--- src/rtl/wb_arbiter2.sv ---
// wb_arbiter2: two-requester Wishbone B4 arbiter onto one shared bus.
// m0 (instruction fetch) and m1 (load/store) share downstream port s.
// Grants are non-preemptive, one cycle after CYC is seen in IDLE. Ties
// alternate, with m0 first after reset.
// Optional build macro WB_ARB_TIMEOUT_EN adds a stall watchdog. After
// TIMEOUT_CYCLES stalled strobe cycles it terminates the owner with ERR.
//
// Handshake: a beat transfers on a cycle where CYC & STB are high and the
// slave raises exactly one of ACK/ERR/RTY. The requester holds ADR/DAT_O/
// WE/CTI_O stable until then. CYC frames the whole (possibly burst) cycle.
module wb_arbiter2 #(
  parameter int TIMEOUT_CYCLES = 64
) (
  input  logic        clk,
  input  logic        rst,
  // requester 0
  input  logic        m0_cyc,
  input  logic        m0_stb,
  input  logic        m0_we,
  input  logic [31:0] m0_adr,
  input  logic [31:0] m0_dat_o,
  input  logic [2:0]  m0_cti_o,
  output logic [31:0] m0_dat_i,
  output logic        m0_ack,
  output logic        m0_err,
  output logic        m0_rty,
  // requester 1
  input  logic        m1_cyc,
  input  logic        m1_stb,
  input  logic        m1_we,
  input  logic [31:0] m1_adr,
  input  logic [31:0] m1_dat_o,
  input  logic [2:0]  m1_cti_o,
  output logic [31:0] m1_dat_i,
  output logic        m1_ack,
  output logic        m1_err,
  output logic        m1_rty,
  // shared downstream bus
  output logic        s_cyc,
  output logic        s_stb,
  output logic        s_we,
  output logic [31:0] s_adr,
  output logic [31:0] s_dat_o,
  output logic [2:0]  s_cti_o,
  input  logic [31:0] s_dat_i,
  input  logic        s_ack,
  input  logic        s_err,
  input  logic        s_rty,
  // FSM state: 0 = IDLE, 1 = GNT0, 2 = GNT1
  output logic [1:0]  dbg_state
);

  typedef enum logic [1:0] {
    IDLE = 2'd0,
    GNT0 = 2'd1,
    GNT1 = 2'd2
  } state_t;

  state_t state, state_next;
  // 1 = m1 owned the bus last (reset value, so m0 wins the first tie)
  logic   last_owner, last_next;

  if (TIMEOUT_CYCLES < 1 || TIMEOUT_CYCLES > 255) begin : g_bad_timeout
    $error("wb_arbiter2: TIMEOUT_CYCLES must be in 1..255");
  end

`ifdef WB_ARB_TIMEOUT_EN
  localparam logic [7:0] TMO_LAST = 8'(TIMEOUT_CYCLES - 1);
  logic [7:0] tmo_cnt, tmo_cnt_next;
  logic       stalled, tmo_hit;
`endif

  // State, last-owner and watchdog registers with synchronous active-low reset
  always_ff @(posedge clk) begin
    if (!rst) begin
      state      <= IDLE;
      last_owner <= 1'b1;
`ifdef WB_ARB_TIMEOUT_EN
      tmo_cnt    <= 8'd0;
`endif
    end else begin
      state      <= state_next;
      last_owner <= last_next;
`ifdef WB_ARB_TIMEOUT_EN
      tmo_cnt    <= tmo_cnt_next;
`endif
    end
  end

  // Next-state selection and combinational routing of the granted requester
  always_comb begin
    state_next = state;
    last_next  = last_owner;
    s_cyc      = 1'b0;
    s_stb      = 1'b0;
    s_we       = 1'b0;
    s_adr      = 32'd0;
    s_dat_o    = 32'd0;
    s_cti_o    = 3'd0;
    m0_dat_i   = s_dat_i;
    m1_dat_i   = s_dat_i;
    m0_ack     = 1'b0;
    m0_err     = 1'b0;
    m0_rty     = 1'b0;
    m1_ack     = 1'b0;
    m1_err     = 1'b0;
    m1_rty     = 1'b0;
    case (state)
      IDLE: begin
        // STB without CYC is not a request; only CYC is looked at here
        if (m0_cyc && m1_cyc) state_next = last_owner ? GNT0 : GNT1;
        else if (m0_cyc)      state_next = GNT0;
        else if (m1_cyc)      state_next = GNT1;
      end
      GNT0: begin
        s_cyc   = m0_cyc;
        s_stb   = m0_cyc & m0_stb;
        s_we    = m0_we;
        s_adr   = m0_adr;
        s_dat_o = m0_dat_o;
        s_cti_o = m0_cti_o;
        m0_ack  = s_ack;
        m0_err  = s_err;
        m0_rty  = s_rty;
        if (!m0_cyc) begin
          state_next = IDLE;
          last_next  = 1'b0;
        end
      end
      GNT1: begin
        s_cyc   = m1_cyc;
        s_stb   = m1_cyc & m1_stb;
        s_we    = m1_we;
        s_adr   = m1_adr;
        s_dat_o = m1_dat_o;
        s_cti_o = m1_cti_o;
        m1_ack  = s_ack;
        m1_err  = s_err;
        m1_rty  = s_rty;
        if (!m1_cyc) begin
          state_next = IDLE;
          last_next  = 1'b1;
        end
      end
      default: state_next = IDLE;
    endcase
`ifdef WB_ARB_TIMEOUT_EN
    // Stall = owner strobing with no termination. On the last allowed
    // stalled cycle, withdraw STB from the slave and terminate the owner.
    stalled      = (state != IDLE) && s_stb && !s_ack && !s_err && !s_rty;
    tmo_hit      = stalled && (tmo_cnt == TMO_LAST);
    tmo_cnt_next = 8'd0;
    if (stalled && !tmo_hit) tmo_cnt_next = (tmo_cnt == 8'hff) ? tmo_cnt : tmo_cnt + 8'd1;
    if (tmo_hit) begin
      s_stb = 1'b0;
      if (state == GNT0) m0_err = 1'b1;
      else               m1_err = 1'b1;
    end
`endif
  end

  assign dbg_state = state;

endmodule

--- config.mk ---
export PLATFORM = ihp-sg13g2
export DESIGN_NAME = wb_arbiter2
export DESIGN_NICKNAME = d
export VERILOG_FILES = /design/src/rtl/wb_arbiter2.sv
export SDC_FILE = /design/constraint.sdc
export NUM_CORES = 1
export LEC_CHECK = 0
export ABC_AREA = 1
export BUFFER_PORTS_ARGS = -buffer_cell sg13g2_buf_4
export CORE_ASPECT_RATIO = 1.2
export CORE_MARGIN = 25
export CORE_UTILIZATION = 30
export DETAILED_ROUTE_END_ITERATION = 6
export GPL_ROUTABILITY_DRIVEN = 0
export GPL_TIMING_DRIVEN = 1
export PLACE_DENSITY = 0.88
export SLEW_MARGIN = 25
export SYNTH_ARGS = -nofsm -noshare
export SYNTH_HDL_FRONTEND = slang
export SYNTH_SLANG_ARGS = --single-unit
--- constraint.sdc ---
create_clock -name clk -period 1 [get_ports clk]
set_input_delay 0.1 -clock clk [delete_from_list [all_inputs] [get_ports clk]]
set_output_delay 0.1 -clock clk [all_outputs]
set_load 0.005 [all_outputs]
==> results of run 1 <==
synthesized netlist by cell type:
master	number
inv_1	74
nand2_1	73
o21ai_1	70
buf_1	64
buf_8	15
nor2_1	8
nand3_1	4
nor2b_1	4
dfrbpq_1	3
a21oi_1	2
buf_16	1
inv_2	1
inv_4	1
nand2b_1	1
nor2_2	1
tiehi	1
layer usage:
layer / share of wire / up-vias
Metal5: 0 / -
Metal2: 0.58 / 1151
Metal1: - / 1276
Metal4: 0.030 / 0
Metal3: 0.39 / 63
power by group through the flow:
stage,logic (mW),registers (mW),clock network (mW)
after floorplan,0.459,0.179,0
after global placement,1.06,0.178,0
after detailed placement,1.09,0.179,0
after CTS,1.28,0.179,0.161
after global routing,1.51,0.180,0.180
final,1.42,0.180,0.166
layout make-up:
cell class,instances,area share
Tie cell,3,0.00343
Clock inverter,1,0.000857
Inverter,76,0.0680
Clock buffer,3,0.00686
Multi-Input combinational cell,163,0.243
Sequential cell,3,0.0237
Timing Repair Buffer,265,0.654
worst max-delay path: stages (launching register included):
cell	delay [ns]
dfrbpq_2	0.20
inv_4	0.04
nor2_2	0.08
buf_2	0.11
buf_8	0.09
buf_16	0.08
nand2_2	0.04
o21ai_1	0.06
buf_4	0.14
registers in the layout, indices dropped and copies added, names as in the netlist:
name        cells
dbg_state       2
last_owner      1
per-stage QoR:
step	instance area, um^2	hold WS (ns)	setup TNS [ns]	worst slack [ns]	instances
after global placement	5390	0.200	0	0.0302	500
after detailed placement	5390	0.200	-0.331	-0.0721	500
after floorplan	2790	0.185	0	0.299	325
final	6350	0.0986	-2.16	-0.0796	514
after CTS	5970	0.0981	-1.60	-0.0664	511
after global routing	6350	0.0947	-5.54	-0.145	514
cells in the final DEF (no fill, tap or decap), drive strengths merged:
cell type | synthesis | routed
a21oi | 2 | 2
buf | 80 | 268
dfrbpq | 3 | 3
inv | 76 | 77
nand2 | 73 | 73
nand2b | 1 | 1
nand3 | 4 | 4
nor2 | 9 | 9
nor2b | 4 | 4
o21ai | 70 | 70
tiehi | 1 | 3
how the worst max path moves through the flow:
stage	depth (start not counted)	from	end	slack (ns)
after floorplan	6	dbg_state[1]$_SDFFE_PN0P_	s_stb	0.30
after global placement	6	dbg_state[0]$_SDFFE_PN0P_	s_adr[29]	0.03
after detailed placement	6	dbg_state[0]$_SDFFE_PN0P_	s_adr[20]	-0.07
after CTS	8	dbg_state[1]$_SDFFE_PN0P_	s_adr[4]	-0.07
after global routing	8	dbg_state[1]$_SDFFE_PN0P_	s_dat_o[14]	-0.14
final	8	dbg_state[1]$_SDFFE_PN0P_	s_adr[4]	-0.08
kinds of logic (layout without fill, tap and decap cells):
kind of cell           Yosys count  count (layout)
AO/OA/AOI/OAI                   72              72
buffers and inverters          156             345
flip-flops                       3               3
other                            1               3
AND/OR/NAND/NOR                 91              91
what timing repair did:
item | 4_1_cts | 5_1_grt
setup buffers | 7 | 3
hold buffers | 0 | 0
pin swaps | 3 | 5
resized for setup | 81 | 50
setup endpoints to repair | 75 | 75
==> results by group, run 1 <==
Floorplanning
  – Core Area: 8870 um^2
  – DIE AREA: 21,400 um^2
  – Die Ht: 155 um
  – FP Rows: 27
  – Die Span X: 138 um
  – Initial Util: 0.313
  – I/O Pins: 319
  – TAP cells: 0

Global routing
  – Metal3 Use GR: 0.130
  – Metal2 Use GR: 0.246
  – Vias in the first global route: 2,502
  – Largest net degree at the start of global routing: 9
  – Initial antenna violation count: 0
  – Grt Metal4 use: 0.000428
  – GR peak layer: Metal2
  – GRT Total Usage: 0.0905
  – First-pass GRT wire length: 20.6 mm
  – GRT overflow: 0

Synthesis
  – Syn Inst Count: 323
  – Area contributors post-synth: o21ai_1, nand2_1, buf_1
  – Syn_area_per_cell: 8.58 um^2
  – Mapped Area: 2770 um^2
  – Simple-gate share of the synthesized area: 0.245
  – Register bit total from synthesis: 3
  – XOR/XNOR Fraction of Synth Area: 0
  – Compound-Gate Fraction of Synth Area: 0.236
  – Warnings, synthesis: 1
  – Cell taking the most area after synthesis: o21ai_1
  – Sequential area share after synthesis: 0.0530
  – Post-synth top area share: 0.229
  – Post-synthesis mux area share: 0
  – Netlist cell types: 16
  – Combinational family with the most area after synthesis: buffers and inverters

Worst setup path
  – WP data arrival: 0.98 ns
  – Reg-to-Reg End: dbg_state[1]$_SDFFE_PN0P_
  – Setup crit start kind: flop
  – Worst path required time: 0.90 ns
  – WS Path Type: flop to output pin
  – Reg2Reg Depth: 7
  – Crit-path max FO: 7
  – Reg-to-reg startpoint: dbg_state[0]$_SDFFE_PN0P_
  – R2R Setup Slk: 0.15 ns
  – Crit path capture type: output pin

Outcome
  – Failing checks: negative setup slack
  – Status: complete, but fails checks

Power
  – Worst vdd ir: 3.14 mV
  – Switching portion of total power: 0.325
  – Internal power: 1.19 mW
  – Combinational Power Share: 0.804
  – Total power: 1.76 mW
  – Net switching power: 0.573 mW
  – Cell leakage power: 248 nW
  – Sequential share of power: 0.102
  – Power Density: 277 nW/um^2
  – Clk pwr share: 0.094

CTS
  – H-tree Lvls: 1
  – Total CTS buffers: 3
  – Clock Path Buffers: 2
  – Clk Latency, worst-skew pair: 0.16 ns
  – Clk slew on worst S/H paths: 0.03 ns
  – CTS sink cnt: 3
  – CTS tree: built
  – Clock tree root driver cell: buf_4

Flow run
  – MaxCap Viol Count: 0

Hold path
  – Min-Delay Endpoint: last_owner$_SDFFE_PN1P_
  – HP Class: input pin to flop
  – Hold Path Cell Cnt: 2
  – Hold Startpoint: rst

Placement
  – DP HPWL: 13.1 mm
  – PortBufs: 222

Finish
  – P&R area growth vs syn: 129%
  – Net count, final: 692
  – ANT cells: 0
  – Share of layout cells above drive strength 1: 0.625
  – Final Util: 0.716
  – Filler instances: 416
  – Register area: 151 um^2
  – Area of the multi-input gates: 1540 um^2

STA
  – Final hold vios: 0
  – Clock Skews: 0.00497 ns
  – Pins over their fanout limit: 0
  – Worst slew margin: 0.942
  – Setup Viol. Count Final: 64
  – Period minus WS final: 1.08 ns
  – RSZ-0062 raised after global routing: yes
  – Setup ws final: -0.0796 ns
  – Peak Freq: 926 MHz
  – Final worst-path cycle share: 1.08
  – Final Slew Violations: 0
  – Worst-Margin Slew: 0.145 ns

Detailed routing
  – Iter 0 DRT Violations: 187
  – Final ANT Viol Nets: 0
  – Metal4 Routed Length: 466 um
  – Drt pass-1 iters: 4
  – Metal2 Routed Length: 9.00 mm
  – Wirelength per Cell: 30.4 um
  – WL Metal3: 6.17 mm
  – Residual DRC: 0
  – Routed via count: 2,490
  – Drt total wl: 15.6 mm
  – Vias per cell: 4.84
Power figures use the tool's default switching activity.
==> run 2: changes to the inputs <==
CORE_UTILIZATION = 27   (was 30)
PLACE_DENSITY = 0.84   (was 0.88)
clock period = 0.9 ns   (was 1 ns; I/O delays follow)
==> run 2 against run 1 <==
  * The run still ends with negative setup slack unresolved
  * Clock-buffer cell count stayed put
  * Sequential cell count stayed put
  * Wire length is 5.7% lower
  * Largest cell class unchanged
==> results by group, run 2 (synthesized netlist as in run 1, its figures left out) <==
Outcome
  – Status: complete, but fails checks
  – Failing checks: negative setup slack

CTS
  – H-tree Lvls: 1
  – Clock tree root driver cell: buf_4
  – Post-CTS Hold Buffers: 0
  – Clk slew on worst S/H paths: 0.03 ns
  – CTS tree: built
  – CTS sink cnt: 3
  – Clock Path Buffers: 2
  – Clk Latency, worst-skew pair: 0.15 ns
  – Total CTS buffers: 3

Power
  – Power Density: 301 nW/um^2
  – Total power: 1.81 mW
  – Cell leakage power: 304 nW
  – Worst vdd ir: 4.89 mV

STA
  – Hold WS: 0.0992 ns
  – Setup Viol. Count Final: 76
  – Final worst-path cycle share: 1.14
  – Worst-Margin Slew: 0.122 ns
  – Final hold vios: 0
  – Worst slew margin: 0.951
  – Period minus WS final: 1.02 ns
  – RSZ-0062 raised after global routing: yes
  – Final Slew Violations: 0
  – Setup ws final: -0.124 ns
  – Peak Freq: 977 MHz
  – Pins over their fanout limit: 0
  – Setup TNS: -6.64 ns
  – Clock Skews: 0.00134 ns

Finish
  – Final instance count without filler cells: 508
  – P&R area growth vs syn: 117%
  – Share of layout cells above drive strength 1: 0.583
  – Layout Cell Area excl Fill: 6030 um^2
  – Filler instances: 548
  – Final Util: 0.621
  – Largest register FFs: 2
  – Commonest non-fill, non-tap cells in the layout: buf_4, inv_1, o21ai_1
  – Net count, final: 686
  – Most common library cell in the layout ignoring fill and taps: buf_4
  – ANT cells: 0

Worst setup path
  – WS Path Type: flop to output pin
  – Reg-to-Reg End: last_owner$_SDFFE_PN1P_
  – Crit-path max FO: 8
  – R2R Setup Slk: 0.05 ns
  – Worst path required time: 0.81 ns
  – WP data arrival: 0.93 ns
  – Reg2Reg Depth: 6
  – Crit path capture type: output pin
  – Setup crit start kind: flop
  – Reg-to-reg startpoint: dbg_state[1]$_SDFFE_PN0P_

Floorplanning
  – Die Ht: 161 um
  – TAP cells: 0
  – I/O Pins: 319
  – DIE AREA: 22,900 um^2
  – Initial Util: 0.286
  – Die Span X: 143 um
  – Core Area: 9700 um^2
  – FP Rows: 28

Hold path
  – Min-Delay Endpoint: last_owner$_SDFFE_PN1P_
  – Hold Path Cell Cnt: 2
  – Hold Startpoint: rst
  – HP Class: input pin to flop

Global routing
  – GRT Total Usage: 0.0820
  – GRT overflow: 0
  – Largest net degree at the start of global routing: 9
  – Initial antenna violation count: 0
  – Vias in the first global route: 2,406
  – First-pass GRT wire length: 19.8 mm

Detailed routing
  – Wirelength per Cell: 29.0 um
  – WL Metal3: 6.46 mm
  – Iter 0 DRT Violations: 135
  – Vias per cell: 4.67
  – Residual DRC: 0
  – Routed via count: 2,370
  – Metal2 Routed Length: 7.99 mm
  – Drt pass-1 iters: 4
  – Metal4 Routed Length: 292 um
  – Final ANT Viol Nets: 0
  – Drt total wl: 14.7 mm

Placement
  – Placed instance count: 495
  – Post-Place Setup Slack: -0.115 ns
  – DP HPWL: 13.2 mm
  – PortBufs: 222
  – Dpl cell area: 5510 um^2

Flow run
  – MaxCap Viol Count: 0
-- run 2: cell count changes in the layout (fill, tap and decap cells not counted), sizes merged --
cell / previous run / this run
buf: 268 / 262
-- run 2: final cells by class --
type | instances | area [um^2] | share of cell area
clock buffers | 3 | 43.5 | 0.00722
clock inverters | 1 | 5.44 | 0.000903
inverters | 76 | 421 | 0.0698
multi-input cells | 163 | 1470 | 0.244
flip-flops and latches | 3 | 151 | 0.0250
tie cells | 3 | 21.8 | 0.00361
repair buffers | 259 | 3910 | 0.649
-- run 2: timing repair --
action	in CTS	in global routing
setup buffers	6	5
endpoints found under the setup margin	75	77
resized for setup	34	33
endpoints found under the hold margin	0	0
pin swaps	3	5
-- run 2: critical path: stages (launching register included) --
cell      delay (ns)
dfrbpq_2        0.19
inv_4           0.03
nand2_1         0.09
buf_4           0.13
buf_1           0.11
o21ai_1         0.11
buf_4           0.12
-- run 2: worst max-delay path by stage --
stage / startpoint / endpoint
after global routing: dbg_state[1]$_SDFFE_PN0P_ / s_dat_o[31]
after floorplan: dbg_state[1]$_SDFFE_PN0P_ / s_stb
after CTS: dbg_state[1]$_SDFFE_PN0P_ / s_dat_o[5]
final: dbg_state[1]$_SDFFE_PN0P_ / s_adr[23]
after global placement: dbg_state[1]$_SDFFE_PN0P_ / s_adr[13]
after detailed placement: dbg_state[1]$_SDFFE_PN0P_ / s_we
-- run 2: power by group --
part / internal, mW / switching (mW)
sequential: 0.193 / 0.00588
clock: 0.124 / 0.0467
combinational: 0.918 / 0.527
total: 1.24 / 0.579
-- run 2: per-layer routing --
| layer | vias up | track usage | share of wire |
|---|---|---|---|
| Metal1 | 1262 | - | - |
| Metal2 | 1063 | 0.210 | 0.54 |
| Metal3 | 45 | 0.125 | 0.44 |
| Metal4 | 0 | 0.00180 | 0.020 |
| Metal5 | - | 0 | 0 |
==> run 3: changes to the inputs <==
PLACE_DENSITY = 0.79   (was 0.84)
==> run 3 against run 2 <==
  * The flow still finishes with violations (negative setup slack)
  * Via count fell by 1.2%
  * First-iteration DRC count rose by 7.4%
  * Global-route usage fell by 0.13 points
  * Largest cell class unchanged
==> results by group, run 3 (synthesized netlist as in run 1, its figures left out) <==
Floorplanning
  – FP Rows: 28
  – I/O Pins: 319
  – DIE AREA: 22,900 um^2
  – Die Ht: 161 um
  – Die Span X: 143 um
  – Core Area: 9700 um^2
  – Initial Util: 0.286
  – TAP cells: 0

Worst setup path
  – WS Path Type: flop to output pin
  – Crit-path max FO: 8
  – R2R Setup Slk: 0.02 ns
  – Reg2Reg Depth: 8
  – Reg-to-reg startpoint: dbg_state[1]$_SDFFE_PN0P_
  – Crit-path cells: inv_4 -> nor2_2 -> buf_8 -> buf_8 -> nand2_2 -> o21ai_1 -> buf_4
  – Cell mode on critical path: buf_8
  – Slowest cell on the critical path: dfrbpq_2
  – WP data arrival: 0.96 ns
  – CP peak stage delay: 0.20 ns
  – Crit path capture type: output pin
  – Worst path required time: 0.81 ns
  – Setup crit start kind: flop
  – Reg-to-Reg End: dbg_state[1]$_SDFFE_PN0P_

STA
  – Final worst-path cycle share: 1.17
  – Setup Viol. Count Final: 76
  – RSZ-0062 raised after global routing: yes
  – Worst slew margin: 0.948
  – Clock Skews: 0.000475 ns
  – Setup ws final: -0.153 ns
  – Worst-Margin Slew: 0.131 ns
  – Pins over their fanout limit: 0
  – Final hold vios: 0
  – Period minus WS final: 1.05 ns
  – Peak Freq: 950 MHz
  – Final Slew Violations: 0

CTS
  – H-tree Lvls: 1
  – CTS tree: built
  – Clk Latency, worst-skew pair: 0.15 ns
  – Total CTS buffers: 3
  – Clk slew on worst S/H paths: 0.03 ns
  – Clock Path Buffers: 2
  – CTS sink cnt: 3
  – Post-CTS Hold Buffers: 0
  – Clock tree root driver cell: buf_4

Detailed routing
  – Drt pass-1 iters: 4
  – Iter 0 DRT Violations: 145
  – Metal2 Routed Length: 8.38 mm
  – Routed via count: 2,342
  – Final ANT Viol Nets: 0
  – Vias per cell: 4.65
  – WL Metal3: 6.21 mm
  – Metal4 Routed Length: 258 um
  – Residual DRC: 0
  – Wirelength per Cell: 29.5 um
  – Drt total wl: 14.9 mm

Power
  – Cell leakage power: 303 nW
  – Internal power: 1.23 mW
  – Combinational Power Share: 0.798
  – Clk pwr share: 0.093
  – Net switching power: 0.582 mW
  – Power Density: 299 nW/um^2
  – Worst vdd ir: 6.01 mV
  – Switching portion of total power: 0.321
  – Sequential share of power: 0.110

Finish
  – Commonest non-fill, non-tap cells in the layout: buf_4, inv_1, o21ai_1
  – P&R area growth vs syn: 119%
  – Layout Cell Area excl Fill: 6070 um^2
  – Area of the multi-input gates: 1530 um^2
  – Net count, final: 682
  – Largest register FFs: 2
  – Final Util: 0.625
  – Share of layout cells above drive strength 1: 0.617
  – Filler instances: 544
  – Most common library cell in the layout ignoring fill and taps: buf_4
  – Register area: 151 um^2
  – ANT cells: 0

Global routing
  – Largest net degree at the start of global routing: 9
  – First-pass GRT wire length: 19.5 mm
  – Initial antenna violation count: 0
  – Vias in the first global route: 2,337
  – GRT overflow: 0
  – GRT Total Usage: 0.0807

Hold path
  – Hold Path Cell Cnt: 2
  – HP Class: input pin to flop
  – Min-Delay Endpoint: last_owner$_SDFFE_PN1P_
  – Hold Startpoint: rst

Placement
  – Dpl cell area: 5410 um^2
  – PortBufs: 222
  – DP HPWL: 13.1 mm

Flow run
  – MaxCap Viol Count: 0

Outcome
  – Failing checks: negative setup slack
  – Status: complete, but fails checks
==> run 3: cell type report <==
class,count,share of cell area
Inverter,76,0.0712
Clock inverter,1,0.000897
Timing Repair Buffer,255,0.640
Sequential cell,3,0.0248
Clock buffer,3,0.00717
Multi-Input combinational cell,163,0.253
Tie cell,3,0.00359
==> run 3: power groups by stage <==
stage	Combinational [mW]	Sequential, mW	Clock [mW]
finish	1.45	0.199	0.168
CTS	1.34	0.198	0.167
floorplan	0.510	0.199	0
detailed placement	1.23	0.197	0
global placement	1.20	0.197	0
global route	1.55	0.200	0.179
==> run 3: worst max path at each step <==
stage	startpoint	end	slack, ns	cells past startpoint
6_report	dbg_state[1]$_SDFFE_PN0P_	s_dat_o[1]	-0.15	7
5_1_grt	dbg_state[1]$_SDFFE_PN0P_	s_dat_o[1]	-0.20	7
4_1_cts	dbg_state[1]$_SDFFE_PN0P_	s_adr[13]	-0.14	7
3_5_place_dp	dbg_state[1]$_SDFFE_PN0P_	s_dat_o[0]	-0.06	7
3_3_place_gp	dbg_state[1]$_SDFFE_PN0P_	s_adr[29]	-0.006	7
2_1_floorplan	dbg_state[1]$_SDFFE_PN0P_	s_stb	0.21	6
==> run 3: layer usage <==
layer,vias to the layer above,GRT usage,share of wire
Metal3,47,0.122,0.42
Metal4,4,0.00180,0.017
Metal5,-,0,0.00081
Metal2,1034,0.208,0.56
Metal1,1257,-,-
==> run 3: through the flow <==
step	setup WS [ns]	setup TNS (ns)	instances	hold WS, ns	total power [mW]
after floorplan	0.209	0	325	0.175	0.710
after global placement	-0.00595	-0.00669	494	0.180	1.40
after detailed placement	-0.0612	-0.261	494	0.180	1.42
after CTS	-0.136	-7.79	502	0.0953	1.71
after global routing	-0.201	-12.20	504	0.0958	1.93
final	-0.153	-7.77	504	0.0943	1.82
==> run 3: worst max-delay path: cells and delay by family, from the launching register on <==
| kind | cells | cell delay (ns) |
|---|---|---|
| flip-flops | 1 | 0.20 |
| AO/OA/AOI/OAI | 1 | 0.06 |
| buffers and inverters | 4 | 0.38 |
| AND/OR/NAND/NOR | 2 | 0.16 |
==> run 3: timing repair <==
| item | 4_1_cts | 5_1_grt |
|---|---|---|
| setup endpoints to repair | 76 | 76 |
| setup buffers | 4 | 2 |
| resized for setup | 54 | 47 |
| pin swaps | 5 | 8 |
| hold endpoints to repair | 0 | 0 |
